File: config.mk
export PLATFORM = asap7
export DESIGN_NAME = mem_port_arbiter
export DESIGN_NICKNAME = d
export VERILOG_FILES = /design/src/rtl/mem_port_arbiter.sv
export SDC_FILE = /design/constraint.sdc
export NUM_CORES = 1
export LEC_CHECK = 0
export BUFFER_PORTS_ARGS = -buffer_cell BUFx2_ASAP7_75t_R
export CAP_MARGIN = 5
export CORE_MARGIN = 2
export CORE_UTILIZATION = 52
export CORNER = BC
export CTS_CLUSTER_SIZE = 40
export DETAILED_ROUTE_END_ITERATION = 8
export PLACE_DENSITY = 0.84
export RECOVER_POWER = 50
export SLEW_MARGIN = 30
export SYNTH_ARGS = -nofsm -noshare
export SYNTH_HDL_FRONTEND = slang
export SYNTH_SLANG_ARGS = --single-unit
File: constraint.sdc
# times in ps, capacitances in fF
create_clock -name clk -period 520 [get_ports clk]
set_input_delay 26 -clock clk [delete_from_list [all_inputs] [get_ports clk]]
set_output_delay 26 -clock clk [all_outputs]
set_load 1 [all_outputs]
File: src/rtl/mem_port_arbiter.sv
// Two-port round-robin arbiter for the shared instruction/data memory.
// One transaction in flight; registered strobes and fixed-latency read capture.
module mem_port_arbiter #(
    parameter int AW       = 10,
    parameter int DW       = 32,
    parameter int READ_LAT = 2
) (
    input  logic          clk,
    input  logic          rst,
    input  logic          req0,
    input  logic          we0,
    input  logic [AW-1:0] addr0,
    input  logic [DW-1:0] wdata0,
    output logic          gnt0,
    output logic          done0,
    input  logic          req1,
    input  logic          we1,
    input  logic [AW-1:0] addr1,
    input  logic [DW-1:0] wdata1,
    output logic          gnt1,
    output logic          done1,
    output logic [DW-1:0] rdata,
    output logic          busy,
    output logic [AW-1:0] mem_addr,
    output logic [DW-1:0] mem_wdata,
    output logic          mem_read,
    output logic          mem_write,
    input  logic [DW-1:0] mem_rdata
);

    typedef enum logic [1:0] {
        IDLE   = 2'd0,
        ACCESS = 2'd1,
        DONE   = 2'd2
    } state_t;

    localparam logic [2:0] LAT3 = 3'(READ_LAT);

    state_t        state_r;
    logic          last_grant_r;
    logic          owner_r;
    logic          is_write_r;
    logic [2:0]    cnt_r;

    logic          any_req_s;
    logic          pick0_s;
    logic          win_we_s;
    logic [AW-1:0] win_addr_s;
    logic [DW-1:0] win_wdata_s;

    // Winner selection: a tie goes to the port that was not granted last.
    always_comb begin
        any_req_s = req0 | req1;
        pick0_s   = 1'b0;
        if (req0 && req1) begin
            pick0_s = last_grant_r;
        end else if (req0) begin
            pick0_s = 1'b1;
        end else begin
            pick0_s = 1'b0;
        end
        if (pick0_s) begin
            win_we_s    = we0;
            win_addr_s  = addr0;
            win_wdata_s = wdata0;
        end else begin
            win_we_s    = we1;
            win_addr_s  = addr1;
            win_wdata_s = wdata1;
        end
    end

    // Transaction sequencer with all outputs registered.
    always_ff @(posedge clk or posedge rst) begin
        if (rst) begin
            state_r      <= IDLE;
            last_grant_r <= 1'b1;
            owner_r      <= 1'b0;
            is_write_r   <= 1'b0;
            cnt_r        <= 3'd0;
            gnt0         <= 1'b0;
            gnt1         <= 1'b0;
            done0        <= 1'b0;
            done1        <= 1'b0;
            rdata        <= {DW{1'b0}};
            busy         <= 1'b0;
            mem_addr     <= {AW{1'b0}};
            mem_wdata    <= {DW{1'b0}};
            mem_read     <= 1'b0;
            mem_write    <= 1'b0;
        end else begin
            mem_read  <= 1'b0;
            mem_write <= 1'b0;
            done0     <= 1'b0;
            done1     <= 1'b0;
            case (state_r)
                IDLE: begin
                    if (any_req_s) begin
                        gnt0         <= pick0_s;
                        gnt1         <= ~pick0_s;
                        owner_r      <= ~pick0_s;
                        last_grant_r <= ~pick0_s;
                        is_write_r   <= win_we_s;
                        mem_addr     <= win_addr_s;
                        mem_wdata    <= win_wdata_s;
                        mem_read     <= ~win_we_s;
                        mem_write    <= win_we_s;
                        cnt_r        <= win_we_s ? 3'd0 : LAT3;
                        busy         <= 1'b1;
                        state_r      <= ACCESS;
                    end else begin
                        state_r <= IDLE;
                    end
                end
                ACCESS: begin
                    // Counter reaching zero marks the cycle holding valid read data.
                    if (cnt_r == 3'd0) begin
                        if (!is_write_r) begin
                            rdata <= mem_rdata;
                        end else begin
                            rdata <= rdata;
                        end
                        done0   <= ~owner_r;
                        done1   <= owner_r;
                        state_r <= DONE;
                    end else begin
                        cnt_r   <= cnt_r - 3'd1;
                        state_r <= ACCESS;
                    end
                end
                DONE: begin
                    gnt0    <= 1'b0;
                    gnt1    <= 1'b0;
                    busy    <= 1'b0;
                    state_r <= IDLE;
                end
                default: begin
                    gnt0    <= 1'b0;
                    gnt1    <= 1'b0;
                    busy    <= 1'b0;
                    state_r <= IDLE;
                end
            endcase
        end
    end

endmodule
==> results by group, run 1 <==
STA
  – Tcrit/Tclk final: 0.505
  – Max frequency: 3.81 GHz
  – Final Hold Viols: 0
  – Unrepaired setup endpoints after global routing: no
  – Final Setup Violations: 0
  – Min Tclk post-route: 262 ps
  – Headroom to the max-slew limit: 0.337
  – Setup_tns: 0 ps
  – Least-Margin Pin Slew: 212 ps
  – Pins Over Slew Limit: 0
  – Skew final: 3.54 ps

Floorplan
  – # IOs: 203
  – Die X: 14.5 um
  – Starting density of the core: 0.537
  – Core Region: 107 um^2
  – FP Rows: 38
  – Full die area: 211 um^2
  – Die Y: 14.5 um

GRT
  – Vias in the first global route: 5,204
  – GRT Overall Usage: 0.108
  – Largest net degree at the start of global routing: 67
  – First-pass GRT wire length: 2.86 mm
  – GR Overflow Total: 0

Logic synthesis
  – Synth Instances: 345
  – Largest area contributor in the netlist: DFFASRHQNx1
  – Seq cells post-synth: 89
  – Area share of the largest cell type after synthesis: 0.587
  – Register area share after synthesis: 0.587
  – Distinct cells, synth: 24
  – Count leader, synth: DFFASRHQNx1
  – Synth Cell Area: 57.5 um^2
  – Synthesized area per cell: 0.167 um^2
  – Most frequent cells after synthesis: DFFASRHQNx1, INVx1, AO222x2
  – Ys async rst share: 1.00
  – Area contributors post-synth: DFFASRHQNx1, AO222x2, INVx1, OA21x2, NAND2x1
  – Predominant post-synthesis flop cell: DFFASRHQNx1
  – Ys Warns: 1

Routing
  – Drt first-iter violations: 173
  – Vias per cell: 6.52
  – DRC errors left: 0
  – DR pass1 iterations: 4
  – Routed Antenna Nets: 0
  – Wirelength per Cell: 2.39 um
  – Via count: 5,658
  – Routed WL: 2.07 mm

Place
  – Port-buffer cells: 202
  – Placer's final routability congestion estimate: 0.561
  – Hpwl dp: 1.30 mm

Clocking
  – Clk buf depth: 2
  – Htree depth: 3
  – CTS Buf Count: 9
  – TritonCTS clock tree: built
  – Clock Sinks: 89
  – Clk root buf: BUFx2
  – Worst skew pair latency: 48 ps
  – CTS clk-pin slew, worst paths: 32 ps
  – Post-CTS Setup Repair Bufs: 0

Run
  – Maxcap violations: 0

Critical path
  – Worst Setup End Kind: register
  – CP Launch Type: register
  – Worst EP arrival: 298 ps
  – Critical path peak fanout: 64
  – Crit Path Class: reg2reg
  – WP data required: 555 ps

Power and ir drop
  – VDD IR-drop max: 7.25 mV
  – Pleak: 39.9 nW
  – Power Dens Cells: 15,500 mW/mm^2
  – Final Power: 1.39 mW

Final layout
  – Fillers: 383
  – Nets: 910
  – Area grow syn2layout: 55.7%
  – Antenna cells: 0
  – Fraction of layout cells with a size suffix above 1: 0.591

Run status
  – Outcome: finished, final reports clean

Hold path
  – HP Class: in2reg
-- critical path, cell delays in order, from the launching register on --
cell and delay, ps:
DFFASRHQNx1 56, INVx1 14, OR5x2 115, NAND2x1 30, OA21x2 20
-- path summary, 6_finish.rpt --
check,start,to,slack (ps),cells after the start
worst max-delay path,cnt_r[0],rdata[23],258,4
worst min-delay path,addr1[9],mem_addr[9],3,3
worst max register to register,cnt_r[0],rdata[23],258,4
worst min register to register,busy,busy,41,1
max in group asynchronous,rst,mem_wdata[28],393,6
min in group asynchronous,rst,mem_wdata[18],17,5
-- registers in the layout, indices dropped and copies added (netlist names), 2 cells and up --
register / cells
mem_wdata: 32
mem_addr: 10
rdata: 32
state_r: 2
cnt_r: 3
-- cell type report --
type                    instances  area, um^2  area share
repair buffers                366        27.1       0.303
tie cells                      89        3.89      0.0435
well taps                      76        2.22      0.0248
clock buffers                  13        1.21      0.0135
inverters                      90        3.97      0.0443
flip-flops and latches         89        33.7       0.377
multi-input cells             143        17.2       0.193
clock inverters                 2       0.146     0.00163
-- what timing repair did --
| action | in CTS | in global routing |
|---|---|---|
| endpoints found under the setup margin | 0 | 0 |
| endpoints found under the hold margin | 75 | 29 |
| resized for setup | 0 | 0 |
| hold buffers | 133 | 24 |
-- per-stage QoR --
| step | hold WS [ps] | util | cell area [um^2] | instances | worst slack [ps] |
|---|---|---|---|---|---|
| floorplan | 30.9 | - | 61.3 | 433 | 261 |
| global route | -0.800 | 0.837 | 89.5 | 868 | 252 |
| detailed placement | 40.6 | 0.717 | 76.6 | 694 | 268 |
| global placement | 41.3 | 0.710 | 75.9 | 690 | 268 |
| finish | 3.02 | 0.837 | 89.5 | 868 | 258 |
| CTS | 0.00890 | 0.820 | 87.7 | 842 | 263 |
-- power breakdown --
part	internal [mW]	switching [mW]
registers	0.438	0.0727
logic	0.421	0.321
clock network	0.0519	0.0858
-- metal layers --
layer	up-vias	track usage	wire length (um)
M5	0	0.0654	229
M6	0	0	0
M7	-	0	0
M3	685	0.221	1010
M1	1958	-	-
M2	2833	0.194	517
M4	182	0.0512	313
-- layout by cell type (no fill, tap or decap), drive strengths merged, types with 2 or more instances in the layout --
| cell type | synthesis | layout |
|---|---|---|
| AO32 | 2 | 2 |
| NOR2 | 2 | 2 |
| AND2 | 6 | 6 |
| DFFASRHQN | 89 | 89 |
| AO21 | 4 | 4 |
| AO222 | 42 | 42 |
| AND3 | 7 | 7 |
| AOI21 | 3 | 3 |
| BUF | 22 | 379 |
| TIEHI | 1 | 89 |
| OAI21 | 2 | 2 |
| OA21 | 35 | 35 |
| INV | 90 | 92 |
| NAND2 | 35 | 35 |
-- kinds of logic after synthesis --
logic type,Yosys count,share of synthesized area
buffers and inverters,112,0.111
AO/OA/AOI/OAI,90,0.216
flip-flops,89,0.587
AND/OR/NAND/NOR,53,0.0845
other,1,0.000761
Power figures use the tool's default switching activity.
==> run 2: changes to the inputs <==
--- a/config.mk
+++ b/config.mk
@@ -5,6 +5,7 @@
 export SDC_FILE = /design/constraint.sdc
 export NUM_CORES = 1
 export LEC_CHECK = 0
+export ABC_AREA = 1
 export BUFFER_PORTS_ARGS = -buffer_cell BUFx2_ASAP7_75t_R
 export CAP_MARGIN = 5
 export CORE_MARGIN = 2
@@ -12,7 +13,7 @@
 export CORNER = BC
 export CTS_CLUSTER_SIZE = 40
 export DETAILED_ROUTE_END_ITERATION = 8
-export PLACE_DENSITY = 0.84
+export PLACE_DENSITY = 0.81
 export RECOVER_POWER = 50
 export SLEW_MARGIN = 30
 export SYNTH_ARGS = -nofsm -noshare
==> constraint.sdc (replaced) <==
# times in ps, capacitances in fF
create_clock -name clk -period 260 [get_ports clk]
set_input_delay 13 -clock clk [delete_from_list [all_inputs] [get_ports clk]]
set_output_delay 13 -clock clk [all_outputs]
set_load 1 [all_outputs]
==> results by group, run 2 <==
Floorplan
  – Die Y: 15.8 um (was 14.5 um)
  – # IOs: 203 (unchanged)
  – Full die area: 249 um^2 (was 211 um^2)
  – Starting density of the core: 0.530 (was 0.537)
  – FP Rows: 43 (was 38)
  – Core Region: 136 um^2 (was 107 um^2)
  – Die X: 15.8 um (was 14.5 um)

Logic synthesis
  – Synth Cell Area: 72.1 um^2 (was 57.5 um^2)
  – Register area share after synthesis: 0.468 (was 0.587)
  – Distinct cells, synth: 23 (was 24)
  – Most frequent cells after synthesis: NAND2x1, INVx1, DFFASRHQNx1 (was DFFASRHQNx1, INVx1, AO222x2)
  – Synthesized area per cell: 0.154 um^2 (was 0.167 um^2)
  – Area contributors post-synth: DFFASRHQNx1, NAND2x2, NAND2x1, AOI22x1, NAND3x1 (was DFFASRHQNx1, AO222x2, INVx1, OA21x2, NAND2x1)
  – Count leader, synth: NAND2x1 (was DFFASRHQNx1)
  – Seq cells post-synth: 89 (unchanged)
  – Area share of the largest cell type after synthesis: 0.468 (was 0.587)
  – Largest area contributor in the netlist: DFFASRHQNx1 (unchanged)
  – Predominant post-synthesis flop cell: DFFASRHQNx1 (unchanged)
  – Ys Warns: 1 (unchanged)
  – Ys async rst share: 1.00 (unchanged)
  – Synth Instances: 467 (was 345)

Clocking
  – Post-CTS Setup Repair Bufs: 0 (unchanged)
  – Clk root buf: BUFx4 (was BUFx2)
  – Clock Sinks: 89 (unchanged)
  – CTS clk-pin slew, worst paths: 20 ps (was 32 ps)
  – Worst skew pair latency: 49 ps (was 48 ps)
  – CTS Buf Count: 9 (unchanged)
  – Htree depth: 3 (unchanged)
  – Clk buf depth: 2 (unchanged)
  – TritonCTS clock tree: built (unchanged)

GRT
  – Largest net degree at the start of global routing: 45 (was 67)
  – GRT Overall Usage: 0.104 (was 0.108)
  – Vias in the first global route: 6,105 (was 5,204)
  – First-pass GRT wire length: 3.27 mm (was 2.86 mm)
  – GR Overflow Total: 0 (unchanged)

STA
  – Least-Margin Pin Slew: 182 ps (was 212 ps)
  – Max frequency: 4.16 GHz (was 3.81 GHz)
  – Pins Over Slew Limit: 0 (unchanged)
  – Unrepaired setup endpoints after global routing: no (unchanged)
  – Tcrit/Tclk final: 0.924 (was 0.505)
  – Skew final: 3.36 ps (was 3.54 ps)
  – Final hold slack: 0.464 ps (was 3.02 ps)
  – Setup_tns: 0 ps (unchanged)
  – Headroom to the max-slew limit: 0.433 (was 0.337)
  – Final Setup Violations: 0 (unchanged)
  – Final Hold Viols: 0 (unchanged)
  – Min Tclk post-route: 240 ps (was 262 ps)

Critical path
  – Cell Chain, Critical Path: NAND2x1 -> NOR2x1 -> INVx2 -> BUFx6f -> AOI22x1 -> BUFx2 -> NAND2x1 -> BUFx2 (was INVx1 -> OR5x2 -> NAND2x1 -> OA21x2)
  – Crit Path Class: reg2reg (unchanged)
  – Max stage delay on crit path: 55 ps (was 115 ps)
  – WP data required: 296 ps (was 555 ps)
  – Worst Setup End Kind: register (unchanged)
  – Crit path max-delay cell type: DFFASRHQNx1 (was OR5x2)
  – Critical path peak fanout: 16 (was 64)
  – CP Launch Type: register (unchanged)
  – Worst EP arrival: 276 ps (was 298 ps)

Final layout
  – Nets: 1,177 (was 910)
  – Fillers: 458 (was 383)
  – Commonest cells after routing, fill and taps aside: BUFx2, NAND2x1, INVx1, DFFASRHQNx1, TIEHIx1 (was BUFx2, DFFASRHQNx1, TIEHIx1, INVx1, AO222x2)
  – Fraction of layout cells with a size suffix above 1: 0.567 (was 0.591)
  – Area grow syn2layout: 60.6% (was 55.7%)
  – Reg area: 33.7 um^2 (unchanged)
  – Largest regs: mem_wdata: 32 flops, rdata: 32 flops, mem_addr: 10 flops (unchanged)
  – Antenna cells: 0 (unchanged)
  – Multi-input logic area: 31.5 um^2 (was 17.2 um^2)
  – Commonest non-fill, non-tap cell in the layout: BUFx2 (unchanged)

Routing
  – DRT M2 WL: 693 um (was 517 um)
  – Drt first-iter violations: 167 (was 173)
  – Vias per cell: 6.11 (was 6.52)
  – M4 wire len: 411 um (was 313 um)
  – DR pass1 iterations: 4 (unchanged)
  – Via count: 7,005 (was 5,658)
  – DRC errors left: 0 (unchanged)
  – Routed Antenna Nets: 0 (unchanged)
  – Wirelength per Cell: 2.19 um (was 2.39 um)
  – M3 routed WL: 1.20 mm (was 1.01 mm)
  – Routed WL: 2.51 mm (was 2.07 mm)

Power and ir drop
  – Power Dens Cells: 31,200 mW/mm^2 (was 15,500 mW/mm^2)
  – Pleak: 60.8 nW (was 39.9 nW)
  – VDD IR-drop max: 11.8 mV (was 7.25 mV)

Place
  – Placer's final routability congestion estimate: 0.554 (was 0.561)
  – Hpwl dp: 1.38 mm (was 1.30 mm)
  – Port-buffer cells: 202 (unchanged)

Hold path
  – HP Class: in2reg (unchanged)

Run status
  – Outcome: finished, final reports clean (unchanged)

Run
  – Maxcap violations: 0 (unchanged)
[run 2: what timing repair did]
item	in CTS	in global routing
resized for setup	0	0
hold buffers	170	129
hold endpoints to repair	103	100
[run 2: final cells by class]
cell class | count | area share
tie cells | 89 | 0.0336
flip-flops and latches | 89 | 0.291
multi-input cells | 260 | 0.272
well taps | 86 | 0.0217
clock buffers | 16 | 0.0183
inverters | 93 | 0.0354
repair buffers | 513 | 0.328
[run 2: logic make-up after synthesis]
family,after synthesis,synth area share
simple gates,204,0.330
buf+inv,117,0.0952
other cells,1,0.000607
flops,89,0.468
compound gates,56,0.106
[run 2: stage by stage]
stage	setup slack, ps	power (mW)	util	instances	area, um^2
3_5_place_dp	60.9	2.75	0.676	831	92.0
6_report	19.7	3.62	0.851	1146	116
5_1_grt	17.2	3.73	0.851	1146	116
4_1_cts	32.3	3.48	0.783	1017	107
2_1_floorplan	13.8	2.34	-	555	75.9
3_3_place_gp	63.9	2.72	0.676	831	92.0
[run 2: critical path, delay by kind of cell (launching register included)]
| kind | cells | cell delay, ps |
|---|---|---|
| flip-flops | 1 | 55 |
| AO/OA/AOI/OAI | 1 | 14 |
| buffers and inverters | 4 | 93 |
| AND/OR/NAND/NOR | 3 | 53 |
[run 2: final timing paths]
path | slack [ps] | end | cells past startpoint | startpoint
max | 20 | mem_wdata[11] | 8 | state_r[0]
min | 0.5 | busy | 4 | req1
max reg2reg | 20 | mem_wdata[11] | 8 | state_r[0]
min reg2reg | 41 | cnt_r[2] | 1 | cnt_r[2]
max in group asynchronous | 104 | rdata[10] | 5 | rst
min in group asynchronous | 35 | mem_wdata[4] | 4 | rst
[run 2: power breakdown]
part	internal [mW]	total [mW]	leakage, nW	switching (mW)
Clock	0.204	0.380	1.76	0.176
Combinational	1.00	2.24	48.8	1.24
Sequential	0.889	0.996	10.3	0.107
Total	2.10	3.62	60.8	1.52
[run 2: per-layer routing]
metal / track usage / vias up / part of all wire
M7: 0 / - / 0
M2: 0.200 / 3624 / 0.28
M3: 0.206 / 716 / 0.48
M1: - / 2506 / -
M6: 0 / 0 / 0
M5: 0.0441 / 0 / 0.081
M4: 0.0605 / 159 / 0.16
==> run 3: changes to the inputs <==
==> constraint.sdc (replaced) <==
# times in ps, capacitances in fF
create_clock -name clk -period 260 [get_ports clk]
set_input_delay 52 -clock clk [delete_from_list [all_inputs] [get_ports clk]]
set_output_delay 52 -clock clk [all_outputs]
set_load 1 [all_outputs]
==> results by group, run 3 (synthesis results as in run 2) <==
Run status
  – Outcome: finished, final reports clean (unchanged)

STA
  – Setup_tns: 0 ps (unchanged)
  – Final Setup Violations: 0 (unchanged)
  – Least-Margin Pin Slew: 144 ps (was 182 ps)
  – Unrepaired setup endpoints after global routing: no (unchanged)
  – Pins Over Slew Limit: 0 (unchanged)
  – Final Hold Viols: 0 (unchanged)
  – Headroom to the max-slew limit: 0.549 (was 0.433)
  – Tcrit/Tclk final: 0.884 (was 0.924)
  – Skew final: 2.65 ps (was 3.36 ps)
  – Min Tclk post-route: 230 ps (was 240 ps)
  – Max frequency: 4.35 GHz (was 4.16 GHz)

Floorplan
  – Die Y: 15.8 um (unchanged)
  – Starting density of the core: 0.530 (unchanged)
  – Full die area: 249 um^2 (unchanged)
  – Die X: 15.8 um (unchanged)
  – # IOs: 203 (unchanged)
  – FP Rows: 43 (unchanged)
  – Core Region: 136 um^2 (unchanged)

Place
  – Port-buffer cells: 202 (unchanged)
  – DP Area: 92.2 um^2 (was 92.0 um^2)
  – Placer's final routability congestion estimate: 0.556 (was 0.554)
  – Hpwl dp: 1.42 mm (was 1.38 mm)
  – Cell total after placement: 834 (was 831)

Routing
  – Top sig layer: M5 (unchanged)
  – DRT M2 WL: 533 um (was 693 um)
  – Routed Antenna Nets: 0 (unchanged)
  – Drt first-iter violations: 119 (was 167)
  – DR pass1 iterations: 4 (unchanged)
  – Wirelength per Cell: 2.01 um (was 2.19 um)
  – M3 routed WL: 724 um (was 1.20 mm)
  – DRC errors left: 0 (unchanged)
  – Routed WL: 1.71 mm (was 2.51 mm)
  – Via count: 5,129 (was 7,005)
  – Vias per cell: 6.03 (was 6.11)
  – M4 wire len: 291 um (was 411 um)

Clocking
  – CTS clk-pin slew, worst paths: 20 ps (about the same)
  – Worst skew pair latency: 48 ps (was 49 ps)
  – CTS Buf Count: 9 (unchanged)
  – Htree depth: 3 (unchanged)
  – Cts hold-fix bufs: 0 (was 170)
  – TritonCTS clock tree: built (unchanged)
  – Clk buf depth: 2 (unchanged)
  – Post_cts resized: 0 (unchanged)
  – Post-CTS Setup Repair Bufs: 0 (unchanged)
  – Clock Sinks: 89 (unchanged)
  – Clk root buf: BUFx4 (unchanged)

GRT
  – First-pass GRT wire length: 2.62 mm (was 3.27 mm)
  – GR Overflow Total: 0 (unchanged)
  – GRT Overall Usage: 0.0839 (was 0.104)
  – Largest net degree at the start of global routing: 45 (unchanged)
  – Vias in the first global route: 4,995 (was 6,105)

Hold path
  – Hold Path Depth: 3 (was 4)
  – Worst Min Path Start: wdata0[7] (was req1)
  – HP Class: in2reg (unchanged)
  – WHS Endpoint: mem_wdata[7] (was busy)

Run
  – Maxcap violations: 0 (unchanged)

Critical path
  – FF-to-FF Start: state_r[0] (unchanged)
  – Critical path peak fanout: 13 (was 16)
  – WP data required: 294 ps (was 296 ps)
  – R2R Setup Slk: 30 ps (was 20 ps)
  – Max stage delay on crit path: 55 ps (about the same)
  – CP most frequent cell: NAND2x1
  – Worst Reg2Reg Path Length in Cells: 6 (was 8)
  – Cell Chain, Critical Path: NAND2x1 -> NOR2x1 -> INVx1 -> BUFx3 -> AOI22x1 -> NAND2x1 (was NAND2x1 -> NOR2x1 -> INVx2 -> BUFx6f -> AOI22x1 -> BUFx2 -> NAND2x1 -> BUFx2)
  – CP Launch Type: register (unchanged)
  – Buf+Inv Stages, Crit Path: 2 (was 4)
  – Crit Path Class: reg2reg (unchanged)
  – Crit-path leading delay family: buffers and inverters (unchanged)
  – R2r endpoint: mem_wdata[9] (was mem_wdata[11])
  – Crit path max-delay cell type: DFFASRHQNx1 (unchanged)
  – Worst EP arrival: 264 ps (was 276 ps)
  – Worst Setup End Kind: register (unchanged)

Power and ir drop
  – Pleak: 47.0 nW (was 60.8 nW)
  – Power Dens Cells: 32,100 mW/mm^2 (was 31,200 mW/mm^2)
  – VDD IR-drop max: 9.92 mV (was 11.8 mV)

Final layout
  – Reg area: 33.7 um^2 (unchanged)
  – Fraction of layout cells with a size suffix above 1: 0.398 (was 0.567)
  – Antenna cells: 0 (unchanged)
  – Multi-input logic area: 31.5 um^2 (unchanged)
  – Final cell count without fillers: 850 (was 1,146)
  – Finished Core Util: 0.688 (was 0.851)
  – Post-route cell area: 93.6 um^2 (was 116 um^2)
  – Area grow syn2layout: 29.8% (was 60.6%)
  – Fillers: 727 (was 458)
  – Nets: 881 (was 1,177)
  – Commonest cells after routing, fill and taps aside: BUFx2, NAND2x1, INVx1, DFFASRHQNx1, TIEHIx1 (unchanged)
  – Commonest non-fill, non-tap cell in the layout: BUFx2 (unchanged)
  – Largest regs: mem_wdata: 32 flops, rdata: 32 flops, mem_addr: 10 flops (unchanged)
-- run 3: cell count changes in the layout (fill, tap and decap cells not counted), moves of 2 or more --
cell / delta
BUFx2: -298
INVx3: +5
BUFx12: -3
BUFx3: +2
-- run 3: how the worst max path moves through the flow --
stage | startpoint | endpoint | cells past startpoint
2_1_floorplan | state_r[1] | rdata[22] | 8
3_3_place_gp | req0 | mem_wdata[4] | 7
3_5_place_dp | req0 | mem_wdata[4] | 7
4_1_cts | state_r[0] | mem_wdata[4] | 6
5_1_grt | state_r[0] | mem_wdata[6] | 6
6_report | state_r[0] | mem_wdata[9] | 6
-- run 3: through the flow --
step                      hold WS [ps]  setup WS (ps)  power, mW
after floorplan                   38.4           80.7       2.34
after global placement            40.0           59.3       2.72
after detailed placement          40.7           53.7       2.75
after CTS                         9.77           52.4       3.03
after global routing              7.05           23.1       3.14
final                             12.0           30.1       3.01
-- run 3: metal layers --
layer | global-route usage | vias up
M6 | 0 | 0
M5 | 0.0517 | 0
M3 | 0.147 | 400
M2 | 0.158 | 2681
M7 | 0 | -
M4 | 0.0635 | 134
M1 | - | 1914
-- run 3: report_power, final --
group          switching, mW  internal, mW
Combinational           1.06         0.682
Sequential            0.0905         0.889
Clock                  0.176         0.115
Total                   1.32          1.69
-- run 3: layout make-up --
type	count	area share
Inverter	93	0.0436
Sequential cell	89	0.360
Timing Repair Buffer	217	0.174
Clock inverter	5	0.00389
Tap cell	86	0.0268
Clock buffer	11	0.0125
Tie cell	89	0.0416
Multi-Input combinational cell	260	0.337
-- run 3: worst reg2reg max path: cells and delay by family (launching register included) --
| kind | cells | stage delay [ps] |
|---|---|---|
| DFF | 1 | 55 |
| and+or+nand+nor | 3 | 54 |
| buffers and inverters | 2 | 84 |
| AOI/OAI and AO/OA | 1 | 24 |
